## src/rtl/vga_timing_pkg.sv

```systemverilog
// XGA raster constants, coordinate field widths and a split-coordinate compare helper.
// Latency: none (constants and a pure function); backpressure: not applicable.
package vga_timing_pkg;

    localparam int XGA_H_ACTIVE = 1024;
    localparam int XGA_H_FP     = 24;
    localparam int XGA_H_SYNC   = 136;
    localparam int XGA_H_BP     = 160;
    localparam int XGA_V_ACTIVE = 768;
    localparam int XGA_V_FP     = 3;
    localparam int XGA_V_SYNC   = 6;
    localparam int XGA_V_BP     = 29;
    localparam logic XGA_SYNC_ACTIVE_LOW = 1'b1;

    localparam int H_SYNC_START  = XGA_H_ACTIVE + XGA_H_FP;
    localparam int H_SYNC_END    = H_SYNC_START + XGA_H_SYNC;
    localparam int H_TOTAL       = H_SYNC_END + XGA_H_BP;
    localparam int V_BLANK_START = XGA_V_ACTIVE;
    localparam int V_SYNC_START  = XGA_V_ACTIVE + XGA_V_FP;
    localparam int V_SYNC_END    = V_SYNC_START + XGA_V_SYNC;
    localparam int V_TOTAL       = V_SYNC_END + XGA_V_BP;

    localparam int X_LO_W = 5;
    localparam int X_HI_W = 6;
    localparam int Y_LO_W = 6;
    localparam int Y_HI_W = 5;
    localparam int X_W    = X_HI_W + X_LO_W;
    localparam int X_DIV  = 32;
    localparam int Y_DIV  = 48;

    // Line index y = hi*48 + lo compared against a constant without forming y.
    function automatic logic y_split_ge(input logic [Y_HI_W-1:0] hi,
                                        input logic [Y_LO_W-1:0] lo,
                                        input int bound);
        logic [Y_HI_W-1:0] b_hi;
        logic [Y_LO_W-1:0] b_lo;
        b_hi = Y_HI_W'(bound / Y_DIV);
        b_lo = Y_LO_W'(bound % Y_DIV);
        return (hi > b_hi) || ((hi == b_hi) && (lo >= b_lo));
    endfunction

endpackage

```

## src/rtl/wrap_counter_split.sv

```systemverilog
// Two-field counter (hi*(LO_MAX+1) + lo) that wraps to zero at a terminal value.
// Latency: next value exposed combinationally, registered value one clock later; backpressure: en only.
module wrap_counter_split #(
    parameter int LO_W   = 5,
    parameter int HI_W   = 6,
    parameter int LO_MAX = 31,
    parameter int LO_END = 31,
    parameter int HI_END = 41
) (
    input  logic            clk,
    input  logic            rst_n,
    input  logic            en,
    output logic [LO_W-1:0] lo_d,
    output logic [HI_W-1:0] hi_d,
    output logic [LO_W-1:0] lo_q,
    output logic [HI_W-1:0] hi_q
);

    localparam logic [LO_W-1:0] LO_MAX_V = LO_W'(LO_MAX);
    localparam logic [LO_W-1:0] LO_END_V = LO_W'(LO_END);
    localparam logic [HI_W-1:0] HI_END_V = HI_W'(HI_END);

    always_comb begin
        lo_d = lo_q;
        hi_d = hi_q;
        if (en) begin
            if ((lo_q == LO_END_V) && (hi_q == HI_END_V)) begin
                lo_d = '0;
                hi_d = '0;
            end else if (lo_q == LO_MAX_V) begin
                lo_d = '0;
                hi_d = hi_q + HI_W'(1);
            end else begin
                lo_d = lo_q + LO_W'(1);
            end
        end
    end

    always_ff @(posedge clk or negedge rst_n) begin
        if (!rst_n) begin
            lo_q <= '0;
            hi_q <= '0;
        end else begin
            lo_q <= lo_d;
            hi_q <= hi_d;
        end
    end

endmodule

```

## src/rtl/vga_timing_irq.sv

```systemverilog
// Raster timing generator: split x/y coordinates, hsync/vsync/blank and a latched frame interrupt.
// Latency: syncs and blank are registered alongside the coordinates they describe; backpressure: none, free-running.
module vga_timing_irq
    import vga_timing_pkg::*;
#(
    parameter int   H_ACTIVE        = XGA_H_ACTIVE,
    parameter int   H_FP            = XGA_H_FP,
    parameter int   H_SYNC          = XGA_H_SYNC,
    parameter int   H_BP            = XGA_H_BP,
    parameter int   V_ACTIVE        = XGA_V_ACTIVE,
    parameter int   V_FP            = XGA_V_FP,
    parameter int   V_SYNC          = XGA_V_SYNC,
    parameter int   V_BP            = XGA_V_BP,
    parameter logic SYNC_ACTIVE_LOW = XGA_SYNC_ACTIVE_LOW
) (
    input  logic              clk,
    input  logic              rst_n,
    input  logic              cli,
    output logic              hsync,
    output logic              vsync,
    output logic              blank,
    output logic              interrupt,
    output logic [X_LO_W-1:0] x_lo,
    output logic [X_HI_W-1:0] x_hi,
    output logic [Y_LO_W-1:0] y_lo,
    output logic [Y_HI_W-1:0] y_hi
);

    localparam int HS_BEGIN    = H_ACTIVE + H_FP;
    localparam int HS_STOP     = HS_BEGIN + H_SYNC;
    localparam int LINE_TOTAL  = HS_STOP + H_BP;
    localparam int VS_BEGIN    = V_ACTIVE + V_FP;
    localparam int VS_STOP     = VS_BEGIN + V_SYNC;
    localparam int FRAME_TOTAL = VS_STOP + V_BP;

    localparam logic [X_LO_W-1:0] X_END_LO = X_LO_W'((LINE_TOTAL - 1) % X_DIV);
    localparam logic [X_HI_W-1:0] X_END_HI = X_HI_W'((LINE_TOTAL - 1) / X_DIV);

    logic [X_LO_W-1:0] x_lo_d, x_lo_q;
    logic [X_HI_W-1:0] x_hi_d, x_hi_q;
    logic [Y_LO_W-1:0] y_lo_d, y_lo_q;
    logic [Y_HI_W-1:0] y_hi_d, y_hi_q;
    logic              x_wrap;
    logic [X_W-1:0]    x_d;

    logic hsync_d, hsync_q;
    logic vsync_d, vsync_q;
    logic blank_d, blank_q;
    logic irq_d, irq_q;
    logic h_act, v_act, frame_start;

    assign x_wrap = (x_hi_q == X_END_HI) && (x_lo_q == X_END_LO);
    assign x_d    = {x_hi_d, x_lo_d};

    wrap_counter_split #(
        .LO_W  (X_LO_W),
        .HI_W  (X_HI_W),
        .LO_MAX(X_DIV - 1),
        .LO_END((LINE_TOTAL - 1) % X_DIV),
        .HI_END((LINE_TOTAL - 1) / X_DIV)
    ) u_x_cnt (
        .clk  (clk),
        .rst_n(rst_n),
        .en   (1'b1),
        .lo_d (x_lo_d),
        .hi_d (x_hi_d),
        .lo_q (x_lo_q),
        .hi_q (x_hi_q)
    );

    wrap_counter_split #(
        .LO_W  (Y_LO_W),
        .HI_W  (Y_HI_W),
        .LO_MAX(Y_DIV - 1),
        .LO_END((FRAME_TOTAL - 1) % Y_DIV),
        .HI_END((FRAME_TOTAL - 1) / Y_DIV)
    ) u_y_cnt (
        .clk  (clk),
        .rst_n(rst_n),
        .en   (x_wrap),
        .lo_d (y_lo_d),
        .hi_d (y_hi_d),
        .lo_q (y_lo_q),
        .hi_q (y_hi_q)
    );

    // Decode from the next coordinates so the registered flags line up with them.
    always_comb begin
        h_act       = (x_d >= X_W'(HS_BEGIN)) && (x_d < X_W'(HS_STOP));
        v_act       = y_split_ge(y_hi_d, y_lo_d, VS_BEGIN) && !y_split_ge(y_hi_d, y_lo_d, VS_STOP);
        blank_d     = (x_d >= X_W'(H_ACTIVE)) || y_split_ge(y_hi_d, y_lo_d, V_ACTIVE);
        frame_start = (x_d == '0) && y_split_ge(y_hi_d, y_lo_d, V_ACTIVE)
                      && !y_split_ge(y_hi_d, y_lo_d, V_ACTIVE + 1);
        hsync_d     = h_act ^ SYNC_ACTIVE_LOW;
        vsync_d     = v_act ^ SYNC_ACTIVE_LOW;
        irq_d       = frame_start | (irq_q & ~cli);
    end

    always_ff @(posedge clk or negedge rst_n) begin
        if (!rst_n) begin
            hsync_q <= SYNC_ACTIVE_LOW;
            vsync_q <= SYNC_ACTIVE_LOW;
            blank_q <= 1'b0;
            irq_q   <= 1'b0;
        end else begin
            hsync_q <= hsync_d;
            vsync_q <= vsync_d;
            blank_q <= blank_d;
            irq_q   <= irq_d;
        end
    end

    assign hsync     = hsync_q;
    assign vsync     = vsync_q;
    assign blank     = blank_q;
    assign interrupt = irq_q;
    assign x_lo      = x_lo_q;
    assign x_hi      = x_hi_q;
    assign y_lo      = y_lo_q;
    assign y_hi      = y_hi_q;

endmodule

```

## config.mk

```make
export PLATFORM = asap7
export DESIGN_NAME = vga_timing_irq
export DESIGN_NICKNAME = d
export VERILOG_FILES = /design/src/rtl/vga_timing_pkg.sv /design/src/rtl/wrap_counter_split.sv /design/src/rtl/vga_timing_irq.sv
export SDC_FILE = /design/constraint.sdc
export NUM_CORES = 1
export LEC_CHECK = 0
export BUFFER_PORTS_ARGS = -buffer_cell BUFx2_ASAP7_75t_R
export CAP_MARGIN = 5
export CORE_ASPECT_RATIO = 0.6
export CORE_MARGIN = 0.75
export CORE_UTILIZATION = 40
export CORNER = WC
export CTS_BUF_LIST = BUFx8_ASAP7_75t_R
export CTS_CLUSTER_DIAMETER = 25
export DETAILED_ROUTE_END_ITERATION = 6
export HOLD_SLACK_MARGIN = 8.0
export PLACE_DENSITY_LB_ADDON = 0.3
export SLEW_MARGIN = 5
export SYNTH_ARGS = -nofsm -noshare
export SYNTH_HDL_FRONTEND = slang
export SYNTH_SLANG_ARGS = --single-unit
```

## constraint.sdc

```tcl
# times in ps, capacitances in fF
create_clock -name clk -period 530 [get_ports clk]
set_clock_uncertainty 10 [all_clocks]
set_input_delay 26.5 -clock clk [delete_from_list [all_inputs] [get_ports clk]]
set_output_delay 26.5 -clock clk [all_outputs]
set_load 1 [all_outputs]
```

# Yosys cells after proc, flatten, opt, wreduce, memory -nomap -nowiden
# Cells that the tools add are included.
# classes
add_sub_neg	4
multipliers	0
div_mod_pow	0
magnitude_cmp	7
n_eq_ne	6
shifts	0
muxes	10
bitwise	5
reduce_logical	17
# ops
op	n
6-bit two-way mux	5
5-bit two-way mux	5
11-bit >= comparator, second input constant	2
6-bit == test, second input constant	3
5-bit == test, second input constant	3
6-bit by 1-bit adder with 6-bit output, second input constant	2
11-bit zero test	1
11-bit < comparator, second input constant	1
5-bit by 1-bit adder with 5-bit output, second input constant	2
1-bit logical AND	9
6-bit by 1-bit >= comparator with 1-bit output, second input constant	1
6-bit by 2-bit >= comparator with 1-bit output, second input constant	1
6-bit by 4-bit >= comparator with 1-bit output, second input constant	1
5-bit > comparator, second input constant	1
1-bit logical OR	5
1-bit NOT	3
1-bit zero test	2
1-bit AND	1
1-bit OR	1
# word_totals
reg_bits	26
latchBits	0
ram_bits	0
rom_bits	0
in_bits	3
out_inout_bits	26
wordCells	57
n_memories	0

# Longest topological paths before layout
# Gate-level depths: netlist of run 1.
# logic_depth
depth_word	10
mapped_depth	8
depth_no_buf	7

# Modules after synthesis
# From an unflattened synthesis of run 1, not the netlist that was laid out.
# hier_totals
hier_cells	154
hier_area_um2	21.783
# by_module_without_submodules
module	n_inst	cells_per_inst	area_each_um2
wrap_counter_split at u_y_cnt	1	60	8.865
wrap_counter_split at u_x_cnt	1	58	8.573
vga_timing_irq	1	36	4.345

# Least setup slack after synthesis of run 1
# OpenSTA, ideal clock, no wires.
# synth_timing
path_type	reg2reg
from	register u_x_cnt.lo_q[0]
to	register irq_q, in the netlist interrupt
setup_ps	39.6
arrival_ps	524.4
required_ps	480.4
path_slack_ps	-44.0
path_stages_with_launch	9
synth_period_minus_slack_ps	574.0
path_cell_list	DFFASRHQNx1 > OR4x1 > OR3x1 > OR5x1 > BUFx3 > OR3x1 > XNOR2x1 > OR3x1 > OAI22x1
# synth_via
elab_chain_len	9
word_cells_on_any_way	20
# synth_lines
item	line	text
start: declaration	wrap_counter_split.sv:15	output logic [LO_W-1:0] lo_q,
start signal: assignment	wrap_counter_split.sv:44	lo_q <= lo_d;
5-bit == test	wrap_counter_split.sv:27, wrap_counter_split.sv:30, vga_timing_irq.sv:52	
1-bit logical AND	wrap_counter_split.sv:27, vga_timing_irq.sv:52	
6-bit two-way mux / 5-bit two-way mux (equally long branches)	wrap_counter_split.sv:26	if (en) begin
6-bit by 1-bit >= comparator with 1-bit output / 5-bit == test (equally long branches)	vga_timing_pkg.sv:39	return (hi > b_hi) || ((hi == b_hi) && (lo >= b_lo));
1-bit logical AND	vga_timing_pkg.sv:39	
1-bit logical OR	vga_timing_pkg.sv:39	
1-bit zero test	vga_timing_irq.sv:93	&& !y_split_ge(y_hi_d, y_lo_d, V_ACTIVE + 1);
1-bit logical AND (*)	vga_timing_irq.sv:93	
1-bit OR (*)	vga_timing_irq.sv:96	irq_d = frame_start | (irq_q & ~cli);
net irq_d	vga_timing_irq.sv:49	logic irq_d, irq_q;
end signal: assignment	vga_timing_irq.sv:109	irq_q <= irq_d;
end: declaration	vga_timing_irq.sv:49	
# The timed path passes the listed nets; every way through them passes the cells marked *.

# Final worst setup path of run 1
# layout_timing
from	register u_x_cnt.lo_q[3]
to	register irq_q, in the netlist interrupt
# The elaborated chain is that of the path after synthesis.

==> results of run 1 <==
[cell families after synthesis]
group           after synthesis  synth area share [%]
other cells                   1                0.2158
compound gates               17                 9.640
buf+inv                      35                 8.058
flops                        26                 48.63
xor+xnor                     12                 9.568
simple gates                 53                 23.88
[layout make-up]
class	instances	area, sq um	area share, %
Clock buffer	4	0.6998	2.574
Inverter	32	1.400	5.147
Multi-Input combinational cell	82	8.733	32.12
Sequential cell	26	9.856	36.25
Tap cell	40	1.166	4.290
Tie cell	26	1.137	4.182
Timing Repair Buffer	57	4.199	15.44
[Yosys cell counts]
| cell | count | area [sq um] |
|---|---|---|
| OAI22x1 | 1 | 0.1458 |
| AOI221x1 | 1 | 0.2041 |
| OA33x2 | 1 | 0.1458 |
| XNOR2x2 | 10 | 1.604 |
| AO21x1 | 5 | 0.4374 |
| AND4x1 | 1 | 0.1021 |
| TIEHIx1 | 1 | 0.04374 |
| OAI21x1 | 4 | 0.4666 |
| XNOR2x1 | 1 | 0.1750 |
| XOR2x2 | 1 | 0.1604 |
| OA21x2 | 2 | 0.2041 |
| AND3x1 | 5 | 0.4374 |
| BUFx3 | 1 | 0.08748 |
| DFFASRHQNx1 | 26 | 9.856 |
| OR4x1 | 11 | 1.123 |
| OR3x1 | 14 | 1.225 |
| NAND2x1 | 7 | 0.6124 |
| OR5x1 | 1 | 0.1166 |
| NOR2x1 | 2 | 0.1750 |
| OA211x2 | 3 | 0.3499 |
| AND2x2 | 7 | 0.6124 |
| BUFx2 | 2 | 0.1458 |
| INVx1 | 32 | 1.400 |
| OR2x2 | 5 | 0.4374 |
[timing repair]
action	4_1_cts	5_1_grt
gates resized for setup	0	1
hold buffers	8	0
hold endpoints to repair	27	0
setup endpoints to repair	0	3
setup buffers	0	5
[how the worst max path moves through the flow]
stage | start | slack (ps) | end | depth (start not counted)
6_report | u_x_cnt.lo_q[3] | 5 | interrupt | 7
5_1_grt | u_x_cnt.lo_q[3] | -7 | interrupt | 7
4_1_cts | u_x_cnt.lo_q[3] | 5 | interrupt | 7
3_5_place_dp | u_x_cnt.lo_q[3] | 4 | interrupt | 7
3_3_place_gp | u_x_cnt.lo_q[3] | 10 | interrupt | 7
2_1_floorplan | u_x_cnt.lo_q[0] | -41 | interrupt | 8
[critical path, delay by kind of cell, from the launching register on]
| kind | cells | cell delay (ps) |
|---|---|---|
| AO/OA/AOI/OAI | 1 | 24 |
| XOR/XNOR | 1 | 38 |
| flip-flops | 1 | 98 |
| AND/OR/NAND/NOR | 5 | 326 |
[state kept, by name, indices dropped and copies added, names as in the netlist]
signal,flops
u_x_cnt.hi_q,6
u_y_cnt.lo_q,6
u_x_cnt.lo_q,5
u_y_cnt.hi_q,5
blank,1
hsync,1
interrupt,1
vsync,1
[where the power goes]
group	switching (mW)	leakage, nW	total (mW)	internal [mW]
combinational	0.00215	279	0.00317	0.000740
sequential	0.00000000000000000708	53.3	0.0275	0.0275
clock	0.0133	13.2	0.0334	0.0201
[layer usage]
layer | vias to the layer above | GRT usage (%) | routed length (um)
M1 | 606 | - | -
M2 | 838 | 17.69 | 173
M3 | 102 | 10.80 | 171
M4 | 21 | 2.032 | 39
M5 | 0 | 1.738 | 11
M6 | 0 | 0 | 0
M7 | - | 0 | 0
[stage by stage]
step / cell area (sq um) / setup WS, ps / hold WS [ps]
after floorplan: 21.36 / -40.69 / -26.34
after global placement: 25.52 / 9.677 / 32.76
after detailed placement: 25.52 / 4.226 / 33.66
after CTS: 26.80 / 4.706 / 24.64
after global routing: 27.19 / -6.811 / 30.00
final: 27.19 / 5.075 / 27.52
==> metrics, run 1 <==
worst r2r path cells=7; Max H-tree Level=1; initial core utilization=40.88%; vias=1567; number of max-cap violations=0; final hold viol count=0; worst reg2reg path endpoint=interrupt; Slew Viols, Final=0; Tcrit/Tclk final=99.04%; mapped cell area=20.27 sq um; DIE WIDTH=10.69 um; R2R Setup Slk=5 ps; Synth Register Bits=26; first-pass GRT wire length=619 um; filler instances=286; final core utilization=54.85%; Setup-failing EPs final=0; Synth Instances=144; status=finished, final reports clean; Worst Path Max Fanout=4; P per Cell Area=2355 nW/um^2; Worst Hold Class=in -> async; GRT Total Usage=6.497%; nature of the critical path endpoint=flop; Final #Nets=231; PnR Total Power=64.03 uW; Worst setup SP type=flop; largest net degree at the start of global routing=25; Iteration-0 DRC Markers=36; post-synth cell types=24; kind of critical path=reg -> reg; CP Data Required Time=555 ps; I/O Pins=29; GP Congestion=0.5447; Worst-path clk slew=25 ps; TritonCTS Buffers=3; most common cell after layout, fill and taps aside=BUFx2; DPL Wire Length=310.4 um; Ys Warns=1; Peak Freq=1.905 GHz; Leak=345.6 nW; Layout area overhead=34.17%; unrepaired setup endpoints after global routing=yes; die area=74.96 sq um; crit path DAT=550 ps; CP max stage delay=98 ps; Avg WL per Cell=1.479 um; routed wire length=395 um; most used cell, CP=OR3x1; vias in the first global route=1328; DRC viols=0; Placed Cells=250; worst skew pair latency=65 ps; Clock Path Buffers=2; Post-DRT Antenna Nets=0; row count=20; commonest non-fill, non-tap cells in the layout=BUFx2 (54), INVx1 (32), DFFASRHQNx1 (26), TIEHIx1 (26), OR3x1 (14); Root Buffer=BUFx8; gr ovfl total=0; non-filler cells, final=267; sequential area share after synthesis=48.63%; TNS Setup=0 ps; clock sinks=26; Avg Cell Area, Syn=0.1407 sq um; Via density=5.869; core area=49.57 sq um; share of cells above drive strength 1=39.65%; CTS tree=done; Die H=7.013 um; worst r2r src=u_x_cnt.lo_q[3]; drt first pass iters=4; Critical Path, Cell by Cell=OR4x1 > OR3x1 > OR5x1 > OR3x1 > XNOR2x1 > OR3x1 > OAI22x1; slowest CP cell=DFFASRHQNx1; Max-slew headroom=48.58%; PortBufs=28; worst vdd ir=0.001246 V; Antenna Cells=0; final worst path period need=524.9 ps; slew at the pin with the worst max-slew slack=164.5 ps
No activity file was read; power rests on OpenSTA's default activity.
==> run 2: changes to the inputs <==
--- a/config.mk
+++ b/config.mk
@@ -19,4 +19,6 @@
 export SLEW_MARGIN = 5
 export SYNTH_ARGS = -nofsm -noshare
 export SYNTH_HDL_FRONTEND = slang
+export SYNTH_HIERARCHICAL = 1
+export SYNTH_MINIMUM_KEEP_SIZE = 0
 export SYNTH_SLANG_ARGS = --single-unit
==> run 2 against run 1 <==
  * The run now ends with setup timing unresolved
  * Combinational power grew to 30 times the previous value
  * Non-clock buffer count grew 19
  * Clock power fell by 10%
  * Sequential cell count stayed put
  * Wire length is 15% higher
  * Count of clock-buffer cells in the layout fell by 1
  * Setup slack worse by 93 ps
  * Critical endpoint unchanged
  * Largest cell class unchanged
  * Largest power group is now combinational cells
==> metrics, run 2 <==
M4 wire len=40 um; I/O Pins=29; Worst-path clk slew=27 ps; GRT Total Usage=7.357%; TNS Setup=-222.8 ps; GP Congestion=0.5899; post-synthesis adder-cell area fraction=0%; row count=20; Die H=7.216 um; Max H-tree Level=1; post-synthesis compound-gate area fraction=10.17%; nature of the critical path endpoint=flop; vias in the first global route=1613; top flop regs=u_x_cnt/hi_q: 6 flops, u_y_cnt/lo_q: 6 flops; Placed Cells=282; PortBufs=28; TritonCTS Buffers=3; Avg Cell Area, Syn=0.1414 sq um; P per Cell Area=6053 nW/um^2; sequential area share after synthesis=45.25%; non-filler cells, final=296; DIE WIDTH=11.03 um; gr ovfl total=0; Tcrit/Tclk final=116.6%; Synth Register Bits=26; initial core utilization=42.44%; unrepaired setup endpoints after global routing=yes; Ys Warns=34; status=complete, but fails checks; worst skew pair latency=66 ps; commonest non-fill, non-tap cells in the layout=BUFx2 (72), TIEHIx1 (29), DFFASRHQNx1 (26), INVx1 (20); ys async rst share=100.0%; post-synth cell types=32; M2 WL=208 um; final worst path period need=617.8 ps; post-synthesis simple-gate area fraction=27.24%; largest net degree at the start of global routing=25; number of max-cap violations=0; most frequent cell after synthesis=DFFASRHQNx1; DRC viols=0; worst vdd ir=0.002643 V; Layout area overhead=37.21%; Setup-failing EPs final=7; CTS tree=done; mapped cell area=21.78 sq um; Avg WL per Cell=1.537 um; most used flip-flop cell after synthesis=DFFASRHQNx1; die area=79.56 sq um; Post-DRT Antenna Nets=0; Slew Viols, Final=0; top cell type's share of synthesized area=45.25%; Iteration-0 DRC Markers=29; Via density=6.057; routed wire length=455 um; Worst Hold Class=in -> async; clock sinks=26; final hold viol count=0; Leak=335.3 nW; most common cell after layout, fill and taps aside=BUFx2; Worst setup SP type=flop; drt first pass iters=2; Peak Freq=1.619 GHz; Worst Path Max Fanout=3; Synth Instances=154; synth top area cells=DFFASRHQNx1 (45%), XNOR2x2 (5.9%), INVx1 (4.6%); Max-slew headroom=48.54%; first-pass GRT wire length=738 um; synth cell count leaders=DFFASRHQNx1 (26), INVx1 (23), NOR2x1 (10); Root Buffer=BUFx8; Clock Path Buffers=2; slew at the pin with the worst max-slew slack=164.7 ps; post-synthesis xor/xnor area fraction=7.497%; kind of critical path=reg -> reg; crit path DAT=646 ps; Final #Nets=260; largest family of logic cells by synthesized area=simple AND/OR/NAND/NOR gates; CP Data Required Time=558 ps; area leader, netlist=DFFASRHQNx1; Antenna Cells=0; violated checks=setup timing; vias=1793; DPL Wire Length=363.3 um; M3 routed WL=189 um; PnR worst setup slack=-87.76 ps; share of cells above drive strength 1=46.48%; core area=51.32 sq um
## run 2: cell types whose count changed in the layout (fill, tap and decap cells not counted), moves of 3 or more
cell / delta
BUFx2: +18
INVx1: -12
INVx2: +10
NOR2x1: +8
OR3x1: -7
AND4x1: +5
AND2x2: -4
OA21x2: +4
OR4x1: -3
OR5x1: +3
TIEHIx1: +3
## run 2: per-stage QoR
stage / setup slack (ps) / util (%) / hold WS (ps) / total power, mW / area (sq um)
after CTS: -91.41 / 58.15 / 28.32 / 0.1813 / 29.85
after global placement: -90.88 / 55.54 / 54.81 / 0.1494 / 28.50
after detailed placement: -94.13 / 55.54 / 55.76 / 0.1497 / 28.50
after floorplan: -152.8 / - / -26.34 / 0.1127 / 22.99
final: -87.76 / 58.24 / 28.41 / 0.1809 / 29.89
after global routing: -108.4 / 58.24 / 31.64 / 0.1888 / 29.89
## run 2: critical path, cell delays in order (launching register included)
cell and delay [ps]:
DFFASRHQNx1 100, INVx2 19, AND4x1 45, AND4x1 45
AND4x2 55, INVx2 14, OR5x1 76, OR5x1 78
XNOR2x1 43, NOR2x1 18, AND4x1 47, AO32x1 38
## run 2: area by class of cell
class	count	area, sq um
inverters	32	1.618
well taps	40	1.166
flip-flops and latches	26	9.856
tie cells	29	1.268
fillers	313	21.43
multi-input cells	89	9.783
clock inverters	1	0.07290
repair buffers	76	5.599
clock buffers	3	0.5249
## run 2: power by group
part	internal, mW	switching [mW]	total [mW]
Clock	0.0158	0.0142	0.0300
Combinational	0.0480	0.0459	0.0941
Sequential	0.0500	0.00671	0.0568
Total	0.114	0.0668	0.181
## run 2: repair_timing
action                     4_1_cts  5_1_grt
setup buffers                    3        0
setup endpoints to repair        8        8
hold endpoints to repair        27        0
gates cloned                     0        0
hold buffers                     7        0
pin swaps                        3        1
resized for setup                0        3
## run 2: cell families (layout without fill, tap and decap cells)
family | count (synthesis) | after routing
DFF | 26 | 26
xor gates and xnor gates | 10 | 10
and+or+nand+nor | 59 | 59
other | 3 | 29
AOI/OAI and AO/OA | 20 | 20
buffers and inverters | 36 | 112
## run 2: final timing paths
kind / slack [ps] / to / startpoint / cells after the start
worst max-delay path: -88 / interrupt / u_x_cnt/lo_q[2] / 11
worst min-delay path: 28 / vsync / rst_n / 5
worst max register to register: -88 / interrupt / u_x_cnt/lo_q[2] / 11
worst min register to register: 91 / interrupt / interrupt / 2
max in group asynchronous: 400 / interrupt / rst_n / 5
min in group clk: 29 / interrupt / cli / 5
## run 2: routing by layer
metal / track usage [%] / up-vias / part of all wire, %
M1: - / 685 / -
M2: 18.86 / 964 / 46
M3: 12.75 / 116 / 42
M4: 2.571 / 28 / 8.8
M5: 2.065 / 0 / 3.7
M6: 0 / 0 / 0
M7: 0 / - / 0
==> run 3: changes to the inputs <==
--- a/config.mk
+++ b/config.mk
@@ -7,6 +7,8 @@
 export LEC_CHECK = 0
 export BUFFER_PORTS_ARGS = -buffer_cell BUFx2_ASAP7_75t_R
 export CAP_MARGIN = 5
+export CELL_PAD_IN_SITES_DETAIL_PLACEMENT = 1
+export CELL_PAD_IN_SITES_GLOBAL_PLACEMENT = 1
 export CORE_ASPECT_RATIO = 0.6
 export CORE_MARGIN = 0.75
 export CORE_UTILIZATION = 40
==> constraint.sdc (replaced) <==
# times in ps, capacitances in fF
create_clock -name clk -period 530 [get_ports clk]
set_clock_uncertainty 10 [all_clocks]
set_input_delay 159 -clock clk [delete_from_list [all_inputs] [get_ports clk]]
set_output_delay 159 -clock clk [all_outputs]
set_load 1 [all_outputs]
==> run 3 against run 2 <==
  * The run still ends with setup timing unresolved
  * Global-route usage up 0.99 points
  * Count of clock-buffer cells in the layout unchanged
  * Combinational power up 8%
  * Sequential share of layout area down 0.30 points
  * Critical path depth unchanged
  * Cell area up 0.93%
  * Power up 4.7%
  * Critical path type unchanged
  * Critical endpoint unchanged
  * Largest cell class unchanged
  * Largest power group unchanged
==> metrics, run 3 (same netlist as run 2, synthesis figures left out) <==
Placed Cells=284; Layout area overhead=38.48%; initial core utilization=42.44%; Tcrit/Tclk final=119.6%; Setup-failing EPs final=9; drt first pass iters=3; largest net degree at the start of global routing=18; first-pass GRT wire length=844 um; most common cell after layout, fill and taps aside=BUFx2; Die H=7.216 um; post-place instance area=28.65 sq um; nature of the critical path endpoint=flop; GP Congestion=0.6316; P per Cell Area=6277 nW/um^2; Slew Viols, Final=0; number of max-cap violations=0; core area=51.32 sq um; unrepaired setup endpoints after global routing=yes; cts hold-fix bufs=0; routed wire length=540 um; Iteration-0 DRC Markers=40; Antenna Cells=0; violated checks=setup timing; crit path DAT=662 ps; share of cells above drive strength 1=46.90%; Peak Freq=1.578 GHz; PortBufs=28; clock sinks=26; final hold viol count=0; row count=20; Final #Nets=262; Worst-path clk slew=27 ps; non-filler cells, final=298; status=complete, but fails checks; GRT Total Usage=8.352%; PnR worst setup slack=-103.9 ps; TNS Setup=-333.1 ps; DRC viols=0; worst vdd ir=0.003098 V; filler instances=408; CP Data Required Time=558 ps; final worst path period need=633.9 ps; gr ovfl total=0; DIE WIDTH=11.03 um; vias in the first global route=1784; Root Buffer=BUFx8; Max-slew headroom=60.30%; TritonCTS Buffers=3; Post-DRT Antenna Nets=0; CTS tree=done; Clock Path Buffers=2; Max H-tree Level=1; commonest non-fill, non-tap cells in the layout=BUFx2 (69), TIEHIx1 (29), DFFASRHQNx1 (26), INVx1 (20); worst skew pair latency=66 ps; vias=1825; Place WS=-108.1 ps; PnR Total Power=189.4 uW; Via density=6.124; slew at the pin with the worst max-slew slack=127.0 ps; Worst Hold Class=reg -> reg; I/O Pins=29; kind of critical path=reg -> reg; top flop regs=u_x_cnt/hi_q: 6 flops, u_y_cnt/lo_q: 6 flops; fin area=30.17 sq um; Avg WL per Cell=1.812 um; die area=79.56 sq um; Worst setup SP type=flop; DPL Wire Length=433.2 um; Leak=345.8 nW; Worst Path Max Fanout=3
run 3: power by group:
part,internal (mW),leakage [nW],switching [mW]
Sequential,0.0500,57.5,0.00667
Clock,0.0158,11.0,0.0144
Combinational,0.0524,277,0.0497
Total,0.118,346,0.0708
run 3: worst max-delay path: stages, from the launching register on:
cell	delay, ps
DFFASRHQNx1	95
INVx1	29
AND4x1	52
AND4x1	47
AND4x2	54
INVx2	14
OR5x1	75
OR5x1	77
XNOR2x1	43
NOR2x1	19
AND4x1	49
AO32x1	40
run 3: final cells by class:
class / instances / area (sq um) / share of cell area, %
multi-input cells: 89 / 9.783 / 32.43
inverters: 32 / 1.618 / 5.365
tie cells: 29 / 1.268 / 4.205
clock inverters: 1 / 0.07290 / 0.2417
repair buffers: 78 / 5.876 / 19.48
clock buffers: 3 / 0.5249 / 1.740
well taps: 40 / 1.166 / 3.867
flip-flops and latches: 26 / 9.856 / 32.67
run 3: final timing paths:
| kind | startpoint | end | slack (ps) | cells past startpoint |
|---|---|---|---|---|
| worst max-delay path | u_x_cnt/lo_q[4] | interrupt | -104 | 11 |
| worst min-delay path | interrupt | interrupt | 95 | 2 |
| worst max register to register | u_x_cnt/lo_q[4] | interrupt | -104 | 11 |
| worst min register to register | interrupt | interrupt | 95 | 2 |
| max in group asynchronous | rst_n | u_x_cnt/hi_q[5] | 303 | 2 |
| min in group asynchronous | rst_n | u_y_cnt/lo_q[0] | 97 | 1 |
run 3: what timing repair did:
action	4_1_cts	5_1_grt
pin swaps	4	9
setup buffers	3	8
resized for setup	2	8
setup endpoints to repair	9	11
run 3: metal layers:
metal / GRT usage, % / part of all wire [%] / up-vias / wire length, um
M1: - / - / 688 / -
M2: 20.61 / 41 / 1024 / 222
M3: 16.40 / 48 / 94 / 259
M4: 2.419 / 8.3 / 19 / 45
M5: 1.283 / 2.2 / 0 / 12
M6: 0 / 0 / 0 / 0
M7: 0 / 0 / - / 0
run 3: stage by stage:
| step | util [%] | hold slack, ps |
|---|---|---|
| 6_report | 58.78 | 94.50 |
| 5_1_grt | 58.78 | 98.49 |
| 4_1_cts | 57.47 | 97.70 |
| 3_5_place_dp | 55.82 | 97.92 |
| 3_3_place_gp | 55.82 | 90.97 |
| 2_1_floorplan | - | 81.20 |
